===== config.mk =====
export PLATFORM = asap7
export DESIGN_NAME = ft_restore_ctrl_flat
export DESIGN_NICKNAME = d
export VERILOG_FILES = /design/src/rtl/ft_pkg.sv /design/src/rtl/ft_restore_ctrl_if.sv /design/src/rtl/ft_sync_fifo.sv /design/src/rtl/ft_restore_ctrl.sv /design/src/flat_wrapper.sv
export SDC_FILE = /design/constraint.sdc
export NUM_CORES = 1
export LEC_CHECK = 0
export ABC_AREA = 1
export BUFFER_PORTS_ARGS = -buffer_cell BUFx2_ASAP7_75t_R
export CORE_MARGIN = 1
export CORE_UTILIZATION = 40
export CORNER = BC
export CTS_CLUSTER_SIZE = 30
export DETAILED_ROUTE_END_ITERATION = 10
export GPL_TIMING_DRIVEN = 0
export PLACE_DENSITY = 0.66
export SLEW_MARGIN = 10
export SYNTH_ARGS = -nofsm -noshare
export SYNTH_HDL_FRONTEND = slang
export SYNTH_SLANG_ARGS = --single-unit

===== constraint.sdc =====
# times in ps, capacitances in fF
create_clock -name clk_i -period 470 [get_ports clk_i]
set_clock_uncertainty 10 [all_clocks]
set_input_delay 70.5 -clock clk_i [delete_from_list [all_inputs] [get_ports clk_i]]
set_output_delay 70.5 -clock clk_i [all_outputs]
set_load 1 [all_outputs]

===== src/rtl/ft_pkg.sv =====
// Shared types and helpers for the lockstep recovery sequencer.
package ft_pkg;

   localparam int CNT_WIDTH       = 8;
   localparam int BEAT_ADDR_WIDTH = 5;
   localparam int BEAT_DATA_WIDTH = 32;

   typedef enum logic [2:0] {
      FT_IDLE     = 3'd0,
      FT_HALTING  = 3'd1,
      FT_RESTORE  = 3'd2,
      FT_SET_PC   = 3'd3,
      FT_RELEASE  = 3'd4
   } ft_rst_state_e;

   typedef struct packed {
      logic [BEAT_ADDR_WIDTH-1:0] addr;
      logic [BEAT_DATA_WIDTH-1:0] data;
   } ft_beat_t;

   // Recovery counter increment that sticks at all-ones instead of wrapping.
   function automatic logic [CNT_WIDTH-1:0] cnt_sat_inc(input logic [CNT_WIDTH-1:0] cnt);
      if (cnt == {CNT_WIDTH{1'b1}}) begin
         return cnt;
      end else begin
         return cnt + {{(CNT_WIDTH-1){1'b0}}, 1'b1};
      end
   endfunction

endpackage


===== src/rtl/ft_restore_ctrl_if.sv =====
// Bundle between comparator/cores (master side) and the recovery sequencer (slave side).
interface ft_restore_ctrl_if #(
   parameter int ADDR_WIDTH = 5,
   parameter int DATA_WIDTH = 32
);
   logic                  halt_i;
   logic                  shift_i;
   logic [ADDR_WIDTH-1:0] addr_i;
   logic [DATA_WIDTH-1:0] data_i;
   logic                  resume_i;
   logic                  reset_i;
   logic [DATA_WIDTH-1:0] spc_i;
   logic                  halted_i;
   logic                  dbg_gnt_i;
   logic                  core_halt_o;
   logic                  core_rst_o;
   logic                  dbg_req_o;
   logic                  dbg_pc_sel_o;
   logic [ADDR_WIDTH-1:0] dbg_addr_o;
   logic [DATA_WIDTH-1:0] dbg_wdata_o;
   logic                  busy_o;
   logic                  done_o;
   logic                  overflow_o;
   logic [7:0]            recovery_cnt_o;

   modport master (
      output halt_i, shift_i, addr_i, data_i, resume_i, reset_i, spc_i, halted_i, dbg_gnt_i,
      input  core_halt_o, core_rst_o, dbg_req_o, dbg_pc_sel_o, dbg_addr_o, dbg_wdata_o,
             busy_o, done_o, overflow_o, recovery_cnt_o
   );

   modport slave (
      input  halt_i, shift_i, addr_i, data_i, resume_i, reset_i, spc_i, halted_i, dbg_gnt_i,
      output core_halt_o, core_rst_o, dbg_req_o, dbg_pc_sel_o, dbg_addr_o, dbg_wdata_o,
             busy_o, done_o, overflow_o, recovery_cnt_o
   );
endinterface


===== src/rtl/ft_sync_fifo.sv =====
// Synchronous FIFO with combinational head read; pointers carry one extra wrap bit.
module ft_sync_fifo #(
   parameter int WIDTH = 37,
   parameter int DEPTH = 32
) (
   input  logic             clk,
   input  logic             rst,
   input  logic             clr,
   input  logic             push,
   input  logic             pop,
   input  logic [WIDTH-1:0] wdata,
   output logic [WIDTH-1:0] rdata,
   output logic             full,
   output logic             empty
);
   localparam int PTR_WIDTH = $clog2(DEPTH);
   localparam logic [PTR_WIDTH:0] PTR_ONE  = {{PTR_WIDTH{1'b0}}, 1'b1};
   localparam logic [PTR_WIDTH:0] PTR_ZERO = {(PTR_WIDTH+1){1'b0}};

   logic [PTR_WIDTH:0] wr_ptr_r;
   logic [PTR_WIDTH:0] rd_ptr_r;
   logic [WIDTH-1:0]   mem_r [DEPTH];
   logic               full_s;
   logic               empty_s;
   logic               do_push_s;
   logic               do_pop_s;

   assign empty_s   = (wr_ptr_r == rd_ptr_r);
   assign full_s    = (wr_ptr_r[PTR_WIDTH] != rd_ptr_r[PTR_WIDTH]) &&
                      (wr_ptr_r[PTR_WIDTH-1:0] == rd_ptr_r[PTR_WIDTH-1:0]);
   // A push into a full FIFO is accepted only when the head leaves in the same cycle.
   assign do_push_s = push & (~full_s | pop);
   assign do_pop_s  = pop & ~empty_s;

   assign rdata = mem_r[rd_ptr_r[PTR_WIDTH-1:0]];
   assign full  = full_s;
   assign empty = empty_s;

   // Pointer update; clear wins over any push/pop in the same cycle.
   always_ff @(posedge clk or posedge rst) begin
      if (rst) begin
         wr_ptr_r <= PTR_ZERO;
         rd_ptr_r <= PTR_ZERO;
      end else if (clr) begin
         wr_ptr_r <= PTR_ZERO;
         rd_ptr_r <= PTR_ZERO;
      end else begin
         if (do_push_s) wr_ptr_r <= wr_ptr_r + PTR_ONE;
         if (do_pop_s)  rd_ptr_r <= rd_ptr_r + PTR_ONE;
      end
   end

   // Beat storage; contents are only meaningful between the pointers.
   always_ff @(posedge clk) begin
      if (do_push_s) mem_r[wr_ptr_r[PTR_WIDTH-1:0]] <= wdata;
   end
endmodule


===== src/rtl/ft_restore_ctrl.sv =====
// Recovery sequencer: halts the lockstep cores, replays buffered restore beats
// through the debug port, writes the safe PC and optionally pulses core reset.
module ft_restore_ctrl
   import ft_pkg::*;
#(
   parameter int ADDR_WIDTH = 5,
   parameter int DATA_WIDTH = 32,
   parameter int FIFO_DEPTH = 32,
   parameter int RST_CYCLES = 4
) (
   input logic          clk_i,
   input logic          rst_i,
   ft_restore_ctrl_if.slave bus
);
   localparam logic [2:0] S_IDLE    = FT_IDLE;
   localparam logic [2:0] S_HALTING = FT_HALTING;
   localparam logic [2:0] S_RESTORE = FT_RESTORE;
   localparam logic [2:0] S_SET_PC  = FT_SET_PC;
   localparam logic [2:0] S_RELEASE = FT_RELEASE;

   localparam int BEAT_WIDTH = ADDR_WIDTH + DATA_WIDTH;
   localparam int RCNT_WIDTH = (RST_CYCLES > 1) ? $clog2(RST_CYCLES) : 1;
   localparam logic [RCNT_WIDTH-1:0] RCNT_LOAD = RCNT_WIDTH'(RST_CYCLES - 1);
   localparam logic [RCNT_WIDTH-1:0] RCNT_ZERO = {RCNT_WIDTH{1'b0}};
   localparam logic [RCNT_WIDTH-1:0] RCNT_ONE  = RCNT_WIDTH'(1);

   logic [2:0]            state_r;
   logic                  resume_pend_r;
   logic                  rst_pend_r;
   logic                  core_halt_r;
   logic                  core_rst_r;
   logic                  done_r;
   logic                  overflow_r;
   logic [DATA_WIDTH-1:0] pc_r;
   logic [RCNT_WIDTH-1:0] rst_cnt_r;
   logic [CNT_WIDTH-1:0]  rec_cnt_r;

   logic                  busy_s;
   logic                  push_s;
   logic                  pop_s;
   logic                  release_done_s;
   logic                  rst_pend_nxt_s;
   logic                  fifo_full_s;
   logic                  fifo_empty_s;
   logic [BEAT_WIDTH-1:0] fifo_head_s;
   logic                  dbg_req_s;
   logic                  dbg_pc_sel_s;
   logic [ADDR_WIDTH-1:0] dbg_addr_s;
   logic [DATA_WIDTH-1:0] dbg_wdata_s;

   assign busy_s = (state_r != S_IDLE);
   // The comparator never waits, so beats are captured in every busy state.
   assign push_s = busy_s & bus.shift_i;
   assign pop_s  = (state_r == S_RESTORE) & ~fifo_empty_s & bus.dbg_gnt_i;
   // RELEASE ends once the reset pulse (if any) has run its full length.
   assign release_done_s = (state_r == S_RELEASE) & ~(core_rst_r & (rst_cnt_r != RCNT_ZERO));
   // A reset_i arriving on the PC-write grant cycle must still produce the pulse.
   assign rst_pend_nxt_s = rst_pend_r | bus.reset_i;

   ft_sync_fifo #(
      .WIDTH (BEAT_WIDTH),
      .DEPTH (FIFO_DEPTH)
   ) u_beat_fifo (
      .clk   (clk_i),
      .rst   (rst_i),
      .clr   (release_done_s),
      .push  (push_s),
      .pop   (pop_s),
      .wdata ({bus.addr_i, bus.data_i}),
      .rdata (fifo_head_s),
      .full  (fifo_full_s),
      .empty (fifo_empty_s)
   );

   // Main recovery FSM with core halt/reset drives, done pulse and recovery counter.
   always_ff @(posedge clk_i or posedge rst_i) begin
      if (rst_i) begin
         state_r     <= S_IDLE;
         core_halt_r <= 1'b0;
         core_rst_r  <= 1'b0;
         rst_cnt_r   <= RCNT_ZERO;
         done_r      <= 1'b0;
         rec_cnt_r   <= {CNT_WIDTH{1'b0}};
      end else begin
         done_r <= 1'b0;
         case (state_r)
            S_IDLE: begin
               if (bus.halt_i) begin
                  state_r     <= S_HALTING;
                  core_halt_r <= 1'b1;
               end
            end
            S_HALTING: begin
               if (bus.halted_i) state_r <= S_RESTORE;
            end
            S_RESTORE: begin
               if (resume_pend_r & fifo_empty_s & ~push_s) state_r <= S_SET_PC;
            end
            S_SET_PC: begin
               if (bus.dbg_gnt_i) begin
                  state_r    <= S_RELEASE;
                  core_rst_r <= rst_pend_nxt_s;
                  rst_cnt_r  <= RCNT_LOAD;
               end
            end
            S_RELEASE: begin
               if (release_done_s) begin
                  state_r     <= S_IDLE;
                  core_halt_r <= 1'b0;
                  core_rst_r  <= 1'b0;
                  done_r      <= 1'b1;
                  rec_cnt_r   <= cnt_sat_inc(rec_cnt_r);
               end else begin
                  rst_cnt_r <= rst_cnt_r - RCNT_ONE;
               end
            end
            default: begin
               state_r     <= S_IDLE;
               core_halt_r <= 1'b0;
               core_rst_r  <= 1'b0;
            end
         endcase
      end
   end

   // Pending resume/reset flags and safe-PC latch; only live while busy.
   always_ff @(posedge clk_i or posedge rst_i) begin
      if (rst_i) begin
         resume_pend_r <= 1'b0;
         rst_pend_r    <= 1'b0;
         pc_r          <= {DATA_WIDTH{1'b0}};
      end else if (release_done_s) begin
         resume_pend_r <= 1'b0;
         rst_pend_r    <= 1'b0;
      end else if (busy_s) begin
         if (bus.resume_i) begin
            resume_pend_r <= 1'b1;
            pc_r          <= bus.spc_i;
         end
         if (bus.reset_i) rst_pend_r <= 1'b1;
      end
   end

   // Sticky beat-drop flag; a simultaneous pop frees the slot so that is not a drop.
   always_ff @(posedge clk_i or posedge rst_i) begin
      if (rst_i) begin
         overflow_r <= 1'b0;
      end else if (push_s & fifo_full_s & ~pop_s) begin
         overflow_r <= 1'b1;
      end
   end

   // Debug write request decode; address/data are forced to zero when idle.
   always_comb begin
      dbg_req_s    = 1'b0;
      dbg_pc_sel_s = 1'b0;
      dbg_addr_s   = {ADDR_WIDTH{1'b0}};
      dbg_wdata_s  = {DATA_WIDTH{1'b0}};
      case (state_r)
         S_RESTORE: begin
            if (!fifo_empty_s) begin
               dbg_req_s   = 1'b1;
               dbg_addr_s  = fifo_head_s[BEAT_WIDTH-1:DATA_WIDTH];
               dbg_wdata_s = fifo_head_s[DATA_WIDTH-1:0];
            end else begin
               dbg_req_s   = 1'b0;
            end
         end
         S_SET_PC: begin
            dbg_req_s    = 1'b1;
            dbg_pc_sel_s = 1'b1;
            dbg_wdata_s  = pc_r;
         end
         default: begin
            dbg_req_s    = 1'b0;
         end
      endcase
   end

   assign bus.core_halt_o    = core_halt_r;
   assign bus.core_rst_o     = core_rst_r;
   assign bus.dbg_req_o      = dbg_req_s;
   assign bus.dbg_pc_sel_o   = dbg_pc_sel_s;
   assign bus.dbg_addr_o     = dbg_addr_s;
   assign bus.dbg_wdata_o    = dbg_wdata_s;
   assign bus.busy_o         = busy_s;
   assign bus.done_o         = done_r;
   assign bus.overflow_o     = overflow_r;
   assign bus.recovery_cnt_o = rec_cnt_r;
endmodule

===== src/flat_wrapper.sv =====
// flat-port wrapper written by rule: the top's interface ports become plain ports
module ft_restore_ctrl_flat import ft_pkg::*;
#(
   parameter int ADDR_WIDTH = 5,
   parameter int DATA_WIDTH = 32,
   parameter int FIFO_DEPTH = 32,
   parameter int RST_CYCLES = 4
)
  (clk_i, rst_i, bus_halt_i, bus_shift_i, bus_addr_i, bus_data_i, bus_resume_i, bus_reset_i, bus_spc_i, bus_halted_i, bus_dbg_gnt_i, bus_core_halt_o, bus_core_rst_o, bus_dbg_req_o, bus_dbg_pc_sel_o, bus_dbg_addr_o, bus_dbg_wdata_o, bus_busy_o, bus_done_o, bus_overflow_o, bus_recovery_cnt_o);
  ft_restore_ctrl_if #(.ADDR_WIDTH(ADDR_WIDTH), .DATA_WIDTH(DATA_WIDTH)) bus_i ();
  input logic clk_i;
  input logic rst_i;
  input wire logic [$bits(bus_i.halt_i)-1:0] bus_halt_i;
  input wire logic [$bits(bus_i.shift_i)-1:0] bus_shift_i;
  input wire logic [$bits(bus_i.addr_i)-1:0] bus_addr_i;
  input wire logic [$bits(bus_i.data_i)-1:0] bus_data_i;
  input wire logic [$bits(bus_i.resume_i)-1:0] bus_resume_i;
  input wire logic [$bits(bus_i.reset_i)-1:0] bus_reset_i;
  input wire logic [$bits(bus_i.spc_i)-1:0] bus_spc_i;
  input wire logic [$bits(bus_i.halted_i)-1:0] bus_halted_i;
  input wire logic [$bits(bus_i.dbg_gnt_i)-1:0] bus_dbg_gnt_i;
  output wire logic [$bits(bus_i.core_halt_o)-1:0] bus_core_halt_o;
  output wire logic [$bits(bus_i.core_rst_o)-1:0] bus_core_rst_o;
  output wire logic [$bits(bus_i.dbg_req_o)-1:0] bus_dbg_req_o;
  output wire logic [$bits(bus_i.dbg_pc_sel_o)-1:0] bus_dbg_pc_sel_o;
  output wire logic [$bits(bus_i.dbg_addr_o)-1:0] bus_dbg_addr_o;
  output wire logic [$bits(bus_i.dbg_wdata_o)-1:0] bus_dbg_wdata_o;
  output wire logic [$bits(bus_i.busy_o)-1:0] bus_busy_o;
  output wire logic [$bits(bus_i.done_o)-1:0] bus_done_o;
  output wire logic [$bits(bus_i.overflow_o)-1:0] bus_overflow_o;
  output wire logic [$bits(bus_i.recovery_cnt_o)-1:0] bus_recovery_cnt_o;
  assign bus_i.halt_i = bus_halt_i;
  assign bus_i.shift_i = bus_shift_i;
  assign bus_i.addr_i = bus_addr_i;
  assign bus_i.data_i = bus_data_i;
  assign bus_i.resume_i = bus_resume_i;
  assign bus_i.reset_i = bus_reset_i;
  assign bus_i.spc_i = bus_spc_i;
  assign bus_i.halted_i = bus_halted_i;
  assign bus_i.dbg_gnt_i = bus_dbg_gnt_i;
  assign bus_core_halt_o = bus_i.core_halt_o;
  assign bus_core_rst_o = bus_i.core_rst_o;
  assign bus_dbg_req_o = bus_i.dbg_req_o;
  assign bus_dbg_pc_sel_o = bus_i.dbg_pc_sel_o;
  assign bus_dbg_addr_o = bus_i.dbg_addr_o;
  assign bus_dbg_wdata_o = bus_i.dbg_wdata_o;
  assign bus_busy_o = bus_i.busy_o;
  assign bus_done_o = bus_i.done_o;
  assign bus_overflow_o = bus_i.overflow_o;
  assign bus_recovery_cnt_o = bus_i.recovery_cnt_o;
  ft_restore_ctrl #(.ADDR_WIDTH(ADDR_WIDTH), .DATA_WIDTH(DATA_WIDTH), .FIFO_DEPTH(FIFO_DEPTH), .RST_CYCLES(RST_CYCLES)) u_core (.clk_i(clk_i), .rst_i(rst_i), .bus(bus_i));
endmodule

==> results.sh, run 1 <==
export IMPL_run_status="completed"
export IMPL_root_buffer="BUFx16f"
export IMPL_pwr_density_cell_nw_per_um2=19710
export IMPL_period_share=0.9864
export IMPL_cts_tree="done"
export IMPL_totalWireLength_um=43150
export IMPL_path_buf_inv=5
export IMPL_dpl_hpwl_um=32890
export IMPL_p_sw_uw=11130
export IMPL_power_frac_clock=0.163
export IMPL_wl_m2_um=13390
export IMPL_io_buffer_count=91
export IMPL_drt_initial_drc_count=1641
export IMPL_die_area_um2=3052
export IMPL_combPwrFrac=0.547
export IMPL_drtAntennaViolNets=0
export IMPL_wl_per_cell_um=4.244
export IMPL_p_total_uw=23860
export IMPL_cts_buffers=70
export IMPL_wl_m3_um=19260
export IMPL_grt_ovfl_total=0
export IMPL_insertion_delay_ps=82
export IMPL_yosys_area_share_simple=0.3190
export IMPL_crit_arrival_ps=383
export IMPL_power_frac_seq=0.290
export IMPL_ys_types=31
export IMPL_synth_compound_area_frac=0.2411
export IMPL_first_global_vias=75120
export IMPL_final_hold_violation_count=0
export IMPL_slowest_stage="DFFASRHQNx1"
export IMPL_path_delay_family="buffers and inverters"
export IMPL_fmax_mhz=2157
export IMPL_cts_max_level=3
export IMPL_start_util=0.4028
export IMPL_path_class="reg -> out"
export IMPL_slew_violations=0
export IMPL_wl_m4_um=7877
export IMPL_synth_xor_xnor_area_share=0.002919
export IMPL_maxCapViolations=0
export IMPL_cp_end_kind="output pin"
export IMPL_irDropWorstVdd_uv=6488
export IMPL_leakage_uw=0.7423
export IMPL_synthArstFlopShare=0.05052
export IMPL_place_ws_ps=20.74
export IMPL_avgSynthCellArea_um2=0.1236
export IMPL_crit_top_cell="OAI21x1"
export IMPL_yosysWarnings=1
export IMPL_area_growth_synth_to_final_pct=6.766
export IMPL_die_h_um=55.24
export IMPL_grt_use_total=0.1636
export IMPL_rsz0062_at_grt="false"
export IMPL_critPathMaxFanout=10
export IMPL_worstPathCellList="BUFx4f -> INVx2 -> BUFx2 -> BUFx4f -> AO21x1 -> AOI21x1 -> NOR3x1 -> OAI21x1 -> OAI21x1 -> OAI21x1 -> BUFx2"
export IMPL_drive_gt1_frac=0.1547
export IMPL_diodes=0
export IMPL_setup_tns_ps=0
export IMPL_synthCells=9173
export IMPL_grt_max_degree=35
export IMPL_final_core_util=0.4301
export IMPL_cp_start_kind="register"
export IMPL_cts_buffer_depth=3
export IMPL_r2r_slack_ps=100
export IMPL_nets=9607
export IMPL_route_detailed_drc=0
export IMPL_worst_pin_slew_ps=134.6
export IMPL_hold_class="in -> reg"
export IMPL_synthAdderAreaFrac=0
export IMPL_period_needed_ps=463.6
export IMPL_p_int_uw=12730
export IMPL_slowest_delay_ps=41
export IMPL_synthesis_area_um2=1134
export IMPL_setup_viol=0
export IMPL_clk_pin_slew_ps=17
export IMPL_die_width_um=55.24
export IMPL_switching_share=0.4663
export IMPL_final_common_cell="NAND2x1"
export IMPL_grt_pass1_wl_um=56560
export IMPL_synth_seq_cells=1247
export IMPL_vias=88800
export IMPL_required_ps=390
export IMPL_yosysSeqAreaShare=0.3255
export IMPL_ys_flop_type="DFFHQNx1"
export IMPL_layout_common_cells="1468 x NAND2x1, 1376 x OAI21x1, 1292 x INVx1, 1184 x NAND3x1, 1184 x DFFHQNx1"
export IMPL_row_count=196
export IMPL_drtPass1Iterations=6
export IMPL_synth_comb_area_leader="simple AND/OR/NAND/NOR gates"
export IMPL_cts_sinks=1247
export IMPL_core_area_um2=2815
export IMPL_place_gp_congestion=0.7052
export IMPL_slew_headroom=0.5795
export IMPL_pin_count=129
export IMPL_setup_ws_ps=6.373
export IMPL_viasPerCell=8.732
[state kept, by name (all words and copies together) (netlist names)]
signal,cells
u_core.resume_pend_r,1
u_core.bus.done_o,1
u_core.rst_pend_r,1
u_core.state_r,3
u_core.u_beat_fifo.rd_ptr_r,6
u_core.rst_cnt_r,2
u_core.bus.recovery_cnt_o,8
u_core.pc_r,32
u_core.bus.core_rst_o,1
u_core.u_beat_fifo.mem_r,1184
u_core.u_beat_fifo.wr_ptr_r,6
u_core.bus.overflow_o,1
u_core.bus.core_halt_o,1
[cells by family after synthesis]
family,Yosys count
AO/OA/AOI/OAI,2581
AND/OR/NAND/NOR,3132
flip-flops,1247
XOR/XNOR,20
other,1
buffers and inverters,2192
[cells in the mapped netlist, types with 3 or more instances]
| cell type | number | area (µm²) |
|---|---|---|
| NAND2x2 | 3 | 0.4374 |
| BUFx2 | 670 | 48.84 |
| AO221x1 | 5 | 0.7290 |
| NAND3x1 | 1184 | 189.9 |
| BUFx3 | 206 | 18.02 |
| XOR2x2 | 11 | 1.764 |
| NOR2x1 | 251 | 21.96 |
| OA21x2 | 199 | 20.31 |
| AND3x1 | 190 | 16.62 |
| NAND2x1 | 1469 | 128.5 |
| AND2x2 | 16 | 1.400 |
| DFFHQNx1 | 1184 | 345.3 |
| AOI211x1 | 5 | 0.8748 |
| AO21x1 | 865 | 75.67 |
| OAI21x1 | 1376 | 160.5 |
| DFFASRHQNx1 | 63 | 23.88 |
| BUFx6f | 10 | 1.458 |
| BUFx4f | 6 | 0.6998 |
| NOR3x1 | 16 | 2.566 |
| AOI21x1 | 128 | 14.93 |
| OR4x1 | 3 | 0.3062 |
| INVx1 | 1295 | 56.64 |
| XNOR2x1 | 5 | 0.8748 |
[timing repair]
| action | 4_1_cts | 5_1_grt |
|---|---|---|
| pin swaps | 14 | 0 |
| gates cloned | 0 | 0 |
| setup buffers | 5 | 0 |
| endpoints found under the setup margin | 37 | 7 |
| hold endpoints to repair | 150 | 0 |
| hold buffers | 125 | 0 |
| gates resized for setup | 100 | 5 |
[power groups by stage]
stage / combinational, µW / clock (µW) / sequential (µW)
floorplan: 9690 / 0 / 6950
global placement: 12400 / 0 / 7050
detailed placement: 12500 / 0 / 7060
CTS: 12700 / 3860 / 6920
global route: 13200 / 3970 / 6970
finish: 13000 / 3900 / 6920
[metrics by stage]
step,hold slack [ps],cell area [µm²],instances
after floorplan,25.88,1137,9235
after global placement,28.05,1160,9916
after detailed placement,28.56,1161,9918
after CTS,0.4114,1211,10170
after global routing,14.27,1211,10170
final,17.56,1211,10170
[per-layer routing]
metal	GRT usage	part of all wire
M2	0.3322	0.31
M3	0.3094	0.45
M4	0.1044	0.18
M5	0.05759	0.054
M6	0.004471	0.0042
M7	0.002586	0.0023
[path summary, 6_finish.rpt]
path / from / end / cells past startpoint
setup / recovery: u_core.u_beat_fifo.rd_ptr_r[0]$_DFFE_PP0P_ / bus_dbg_wdata_o[18] / 11
hold / removal: bus_data_i[7] / u_core.u_beat_fifo.mem_r[1][7]$_DFFE_PP_ / 4
setup reg to reg: u_core.u_beat_fifo.wr_ptr_r[0]$_DFFE_PP0P_ / u_core.u_beat_fifo.mem_r[23][2]$_DFFE_PP_ / 11
hold reg to reg: u_core.bus.core_rst_o$_DFFE_PP0P_ / u_core.bus.core_rst_o$_DFFE_PP0P_ / 1
max in group asynchronous: rst_i / u_core.u_beat_fifo.wr_ptr_r[4]$_DFFE_PP0P_ / 7
min in group asynchronous: rst_i / u_core.pc_r[13]$_DFFE_PP0P_ / 6
[worst reg2reg max path: cells and delay by family (launching register included)]
family | cells | stage delay [ps]
xor+xnor | 1 | 28
buf+inv | 3 | 120
compound gates | 2 | 46
simple gates | 5 | 91
flops | 1 | 63
[area by class of cell]
cell class	instances	area, µm²
fill	13850	1604
multi-input combinational	5733	638.6
sequential	1247	369.1
buffer	897	71.60
inverter	1295	56.77
clock buffer	101	36.04
tap	590	17.20
timing repair buffer	223	16.83
tie	63	2.756
clock inverter	20	1.691
(Power assumes the default switching activity.)
==> run 2, diff against run 1 <==
CORE_UTILIZATION = 55   (was 40)
PLACE_DENSITY = 0.82   (was 0.66)
==> run 2 against run 1 <==
Total power down 1.2%. The run now ends with negative setup slack unresolved. Sequential share of layout area is 0.31 points higher. Wire length is 9.0% lower. Non-clock buffer count down 85. Fmax decreased by 1.7%. Flip-flop and latch count unchanged. Clock-buffer cell count rose by 12. Largest cell class unchanged. Hold slack got worse by 6.5 ps. First-iteration DRC count grew 42%. Via count is 0.38% lower. Sequential power barely moved. Combinational power is essentially flat. Critical endpoint is now bus_dbg_wdata_o[16].
==> results.sh, run 2 (synthesized netlist as in run 1, its figures left out) <==
export IMPL_irDropWorstVdd_uv=8081
export IMPL_combPwrFrac=0.540
export IMPL_wl_per_cell_um=3.963
export IMPL_worstSetupEndpoint="bus_dbg_wdata_o[16]"
export IMPL_wl_m2_um=10720
export IMPL_worstPathCellList="BUFx3 -> BUFx2 -> BUFx2 -> BUFx2 -> NOR2x1 -> OAI21x1 -> OAI21x1 -> OAI21x1 -> OAI21x1 -> BUFx2"
export IMPL_grt_max_degree=37
export IMPL_placed_cells=9745
export IMPL_path_delay_family="buffers and inverters"
export IMPL_reg2regPathDepth=12
export IMPL_stdcell_area_um2=1199
export IMPL_dpl_hpwl_um=29830
export IMPL_place_gp_congestion=0.7459
export IMPL_timing_rr_end="u_core.u_beat_fifo.mem_r[23][2]$_DFFE_PP_"
export IMPL_area_growth_synth_to_final_pct=5.697
export IMPL_wl_m4_um=8388
export IMPL_die_width_um=47.41
export IMPL_final_core_util=0.5860
export IMPL_io_buffer_count=91
export IMPL_grt_use_total=0.2011
export IMPL_cp_end_kind="output pin"
export IMPL_place_ws_ps=55.33
export IMPL_wl_m3_um=17340
export IMPL_placed_area_um2=1156
export IMPL_drt_initial_drc_count=2325
export IMPL_cp_start_kind="register"
export IMPL_switching_share=0.4593
export IMPL_cts_tree="done"
export IMPL_diodes=0
export IMPL_die_area_um2=2247
export IMPL_cts_buffers=67
export IMPL_slew_violations=0
export IMPL_insertion_delay_ps=80
export IMPL_largest_register_ffs=1184
export IMPL_crit_path_start="u_core.u_beat_fifo.rd_ptr_r[0]$_DFFE_PP0P_"
export IMPL_worstSetupPathDepth=10
export IMPL_cts_buffer_depth=3
export IMPL_totalWireLength_um=39280
export IMPL_fmax_mhz=2119
export IMPL_row_count=167
export IMPL_slew_headroom=0.6260
export IMPL_r2r_start="u_core.u_beat_fifo.rd_ptr_r[1]$_DFFE_PP0P_"
export IMPL_drive_gt1_frac=0.1471
export IMPL_p_sw_uw=10830
export IMPL_drtAntennaViolNets=0
export IMPL_layout_common_cells="1467 x NAND2x1, 1376 x OAI21x1, 1291 x INVx1, 1184 x NAND3x1, 1184 x DFFHQNx1"
export IMPL_core_area_um2=2045
export IMPL_violations="negative setup slack"
export IMPL_final_hold_violation_count=0
export IMPL_pin_count=129
export IMPL_first_global_vias=75420
export IMPL_setup_ws_ps=-1.842
export IMPL_grt_pass1_wl_um=52560
export IMPL_slowest_stage="BUFx2"
export IMPL_p_int_uw=12740
export IMPL_period_needed_ps=471.8
export IMPL_path_class="reg -> out"
export IMPL_clk_pin_slew_ps=18
export IMPL_cts_max_level=3
export IMPL_period_share=1.004
export IMPL_power_frac_seq=0.293
export IMPL_r2r_slack_ps=114
export IMPL_hold_class="in -> reg"
export IMPL_run_status="complete, but fails checks"
export IMPL_worst_pin_slew_ps=119.7
export IMPL_required_ps=390
export IMPL_path_buf_inv=5
export IMPL_leakage_uw=0.7372
export IMPL_crit_arrival_ps=391
export IMPL_rsz0062_at_grt="false"
export IMPL_power_frac_clock=0.167
export IMPL_final_common_cell="NAND2x1"
export IMPL_nets=9519
export IMPL_critPathMaxFanout=10
export IMPL_maxCapViolations=0
export IMPL_route_detailed_drc=0
export IMPL_drtPass1Iterations=6
export IMPL_vias=88470
export IMPL_cts_sinks=1247
export IMPL_stdcell_count=9912
export IMPL_start_util=0.5544
export IMPL_grt_ovfl_total=0
export IMPL_root_buffer="BUFx16f"
export IMPL_die_h_um=47.41
export IMPL_pwr_density_cell_nw_per_um2=19670
export IMPL_setup_viol=3
export IMPL_slowest_delay_ps=46
export IMPL_viasPerCell=8.925
-- run 2: cell types whose count changed in the layout (fill, tap and decap cells not counted), sizes merged --
cell	before	now
BUF	1221	1148
INV	1315	1303
-- run 2: metal layers --
layer,up-vias,part of all wire,global-route usage
M7,-,0.0021,0.003373
M6,32,0.0052,0.005492
M5,141,0.065,0.08124
M4,1386,0.21,0.1315
M3,9679,0.44,0.3765
M2,47390,0.27,0.4007
M1,29840,-,-
-- run 2: worst min path at each step --
stage | start | endpoint | slack, ps | cells after the start
after floorplan | u_core.bus.overflow_o$_DFFE_PP0P_ | u_core.bus.overflow_o$_DFFE_PP0P_ | 26 | 1
after global placement | u_core.bus.core_rst_o$_DFFE_PP0P_ | u_core.bus.core_rst_o$_DFFE_PP0P_ | 28 | 1
after detailed placement | u_core.resume_pend_r$_DFFE_PP0P_ | u_core.resume_pend_r$_DFFE_PP0P_ | 28 | 1
after CTS | bus_spc_i[28] | u_core.pc_r[28]$_DFFE_PP0P_ | 0.01 | 4
after global routing | bus_addr_i[2] | u_core.u_beat_fifo.mem_r[2][34]$_DFFE_PP_ | 9 | 3
final | bus_data_i[20] | u_core.u_beat_fifo.mem_r[2][20]$_DFFE_PP_ | 11 | 3
-- run 2: final cells by class --
cell class / count / area [µm²]
multi-input combinational: 5733 / 638.6
tap: 418 / 12.19
sequential: 1247 / 369.1
fill: 9811 / 846.7
clock inverter: 8 / 0.6998
clock buffer: 113 / 37.79
buffer: 897 / 70.36
timing repair buffer: 138 / 10.31
inverter: 1295 / 56.73
tie: 63 / 2.756
-- run 2: power groups by stage --
| stage | Combinational, µW | Sequential, µW | Clock [µW] |
|---|---|---|---|
| finish | 12700 | 6910 | 3930 |
| global placement | 12100 | 7030 | 0 |
| floorplan | 9690 | 6950 | 0 |
| detailed placement | 12200 | 7040 | 0 |
| global route | 12800 | 6950 | 3980 |
| CTS | 12300 | 6900 | 3870 |
-- run 2: tightest hold or removal path, cell delays in order --
cell and delay, ps:
BUFx2 21, NAND3x1 16, NAND2x1 6
-- run 2: timing repair --
item                       4_1_cts  5_1_grt
resized for setup               36       10
setup endpoints to repair       37       27
hold buffers                    46        0
setup buffers                    0        0
hold endpoints to repair        89        0
pin swaps                        0        1
-- run 2: through the flow --
stage	hold WS [ps]	total power (µW)	TNS [ps]
5_1_grt	8.777	23740	0
4_1_cts	0.01005	23090	0
3_3_place_gp	28.09	19130	0
3_5_place_dp	28.21	19280	0
6_report	11.09	23570	-4.691
2_1_floorplan	25.88	16640	0
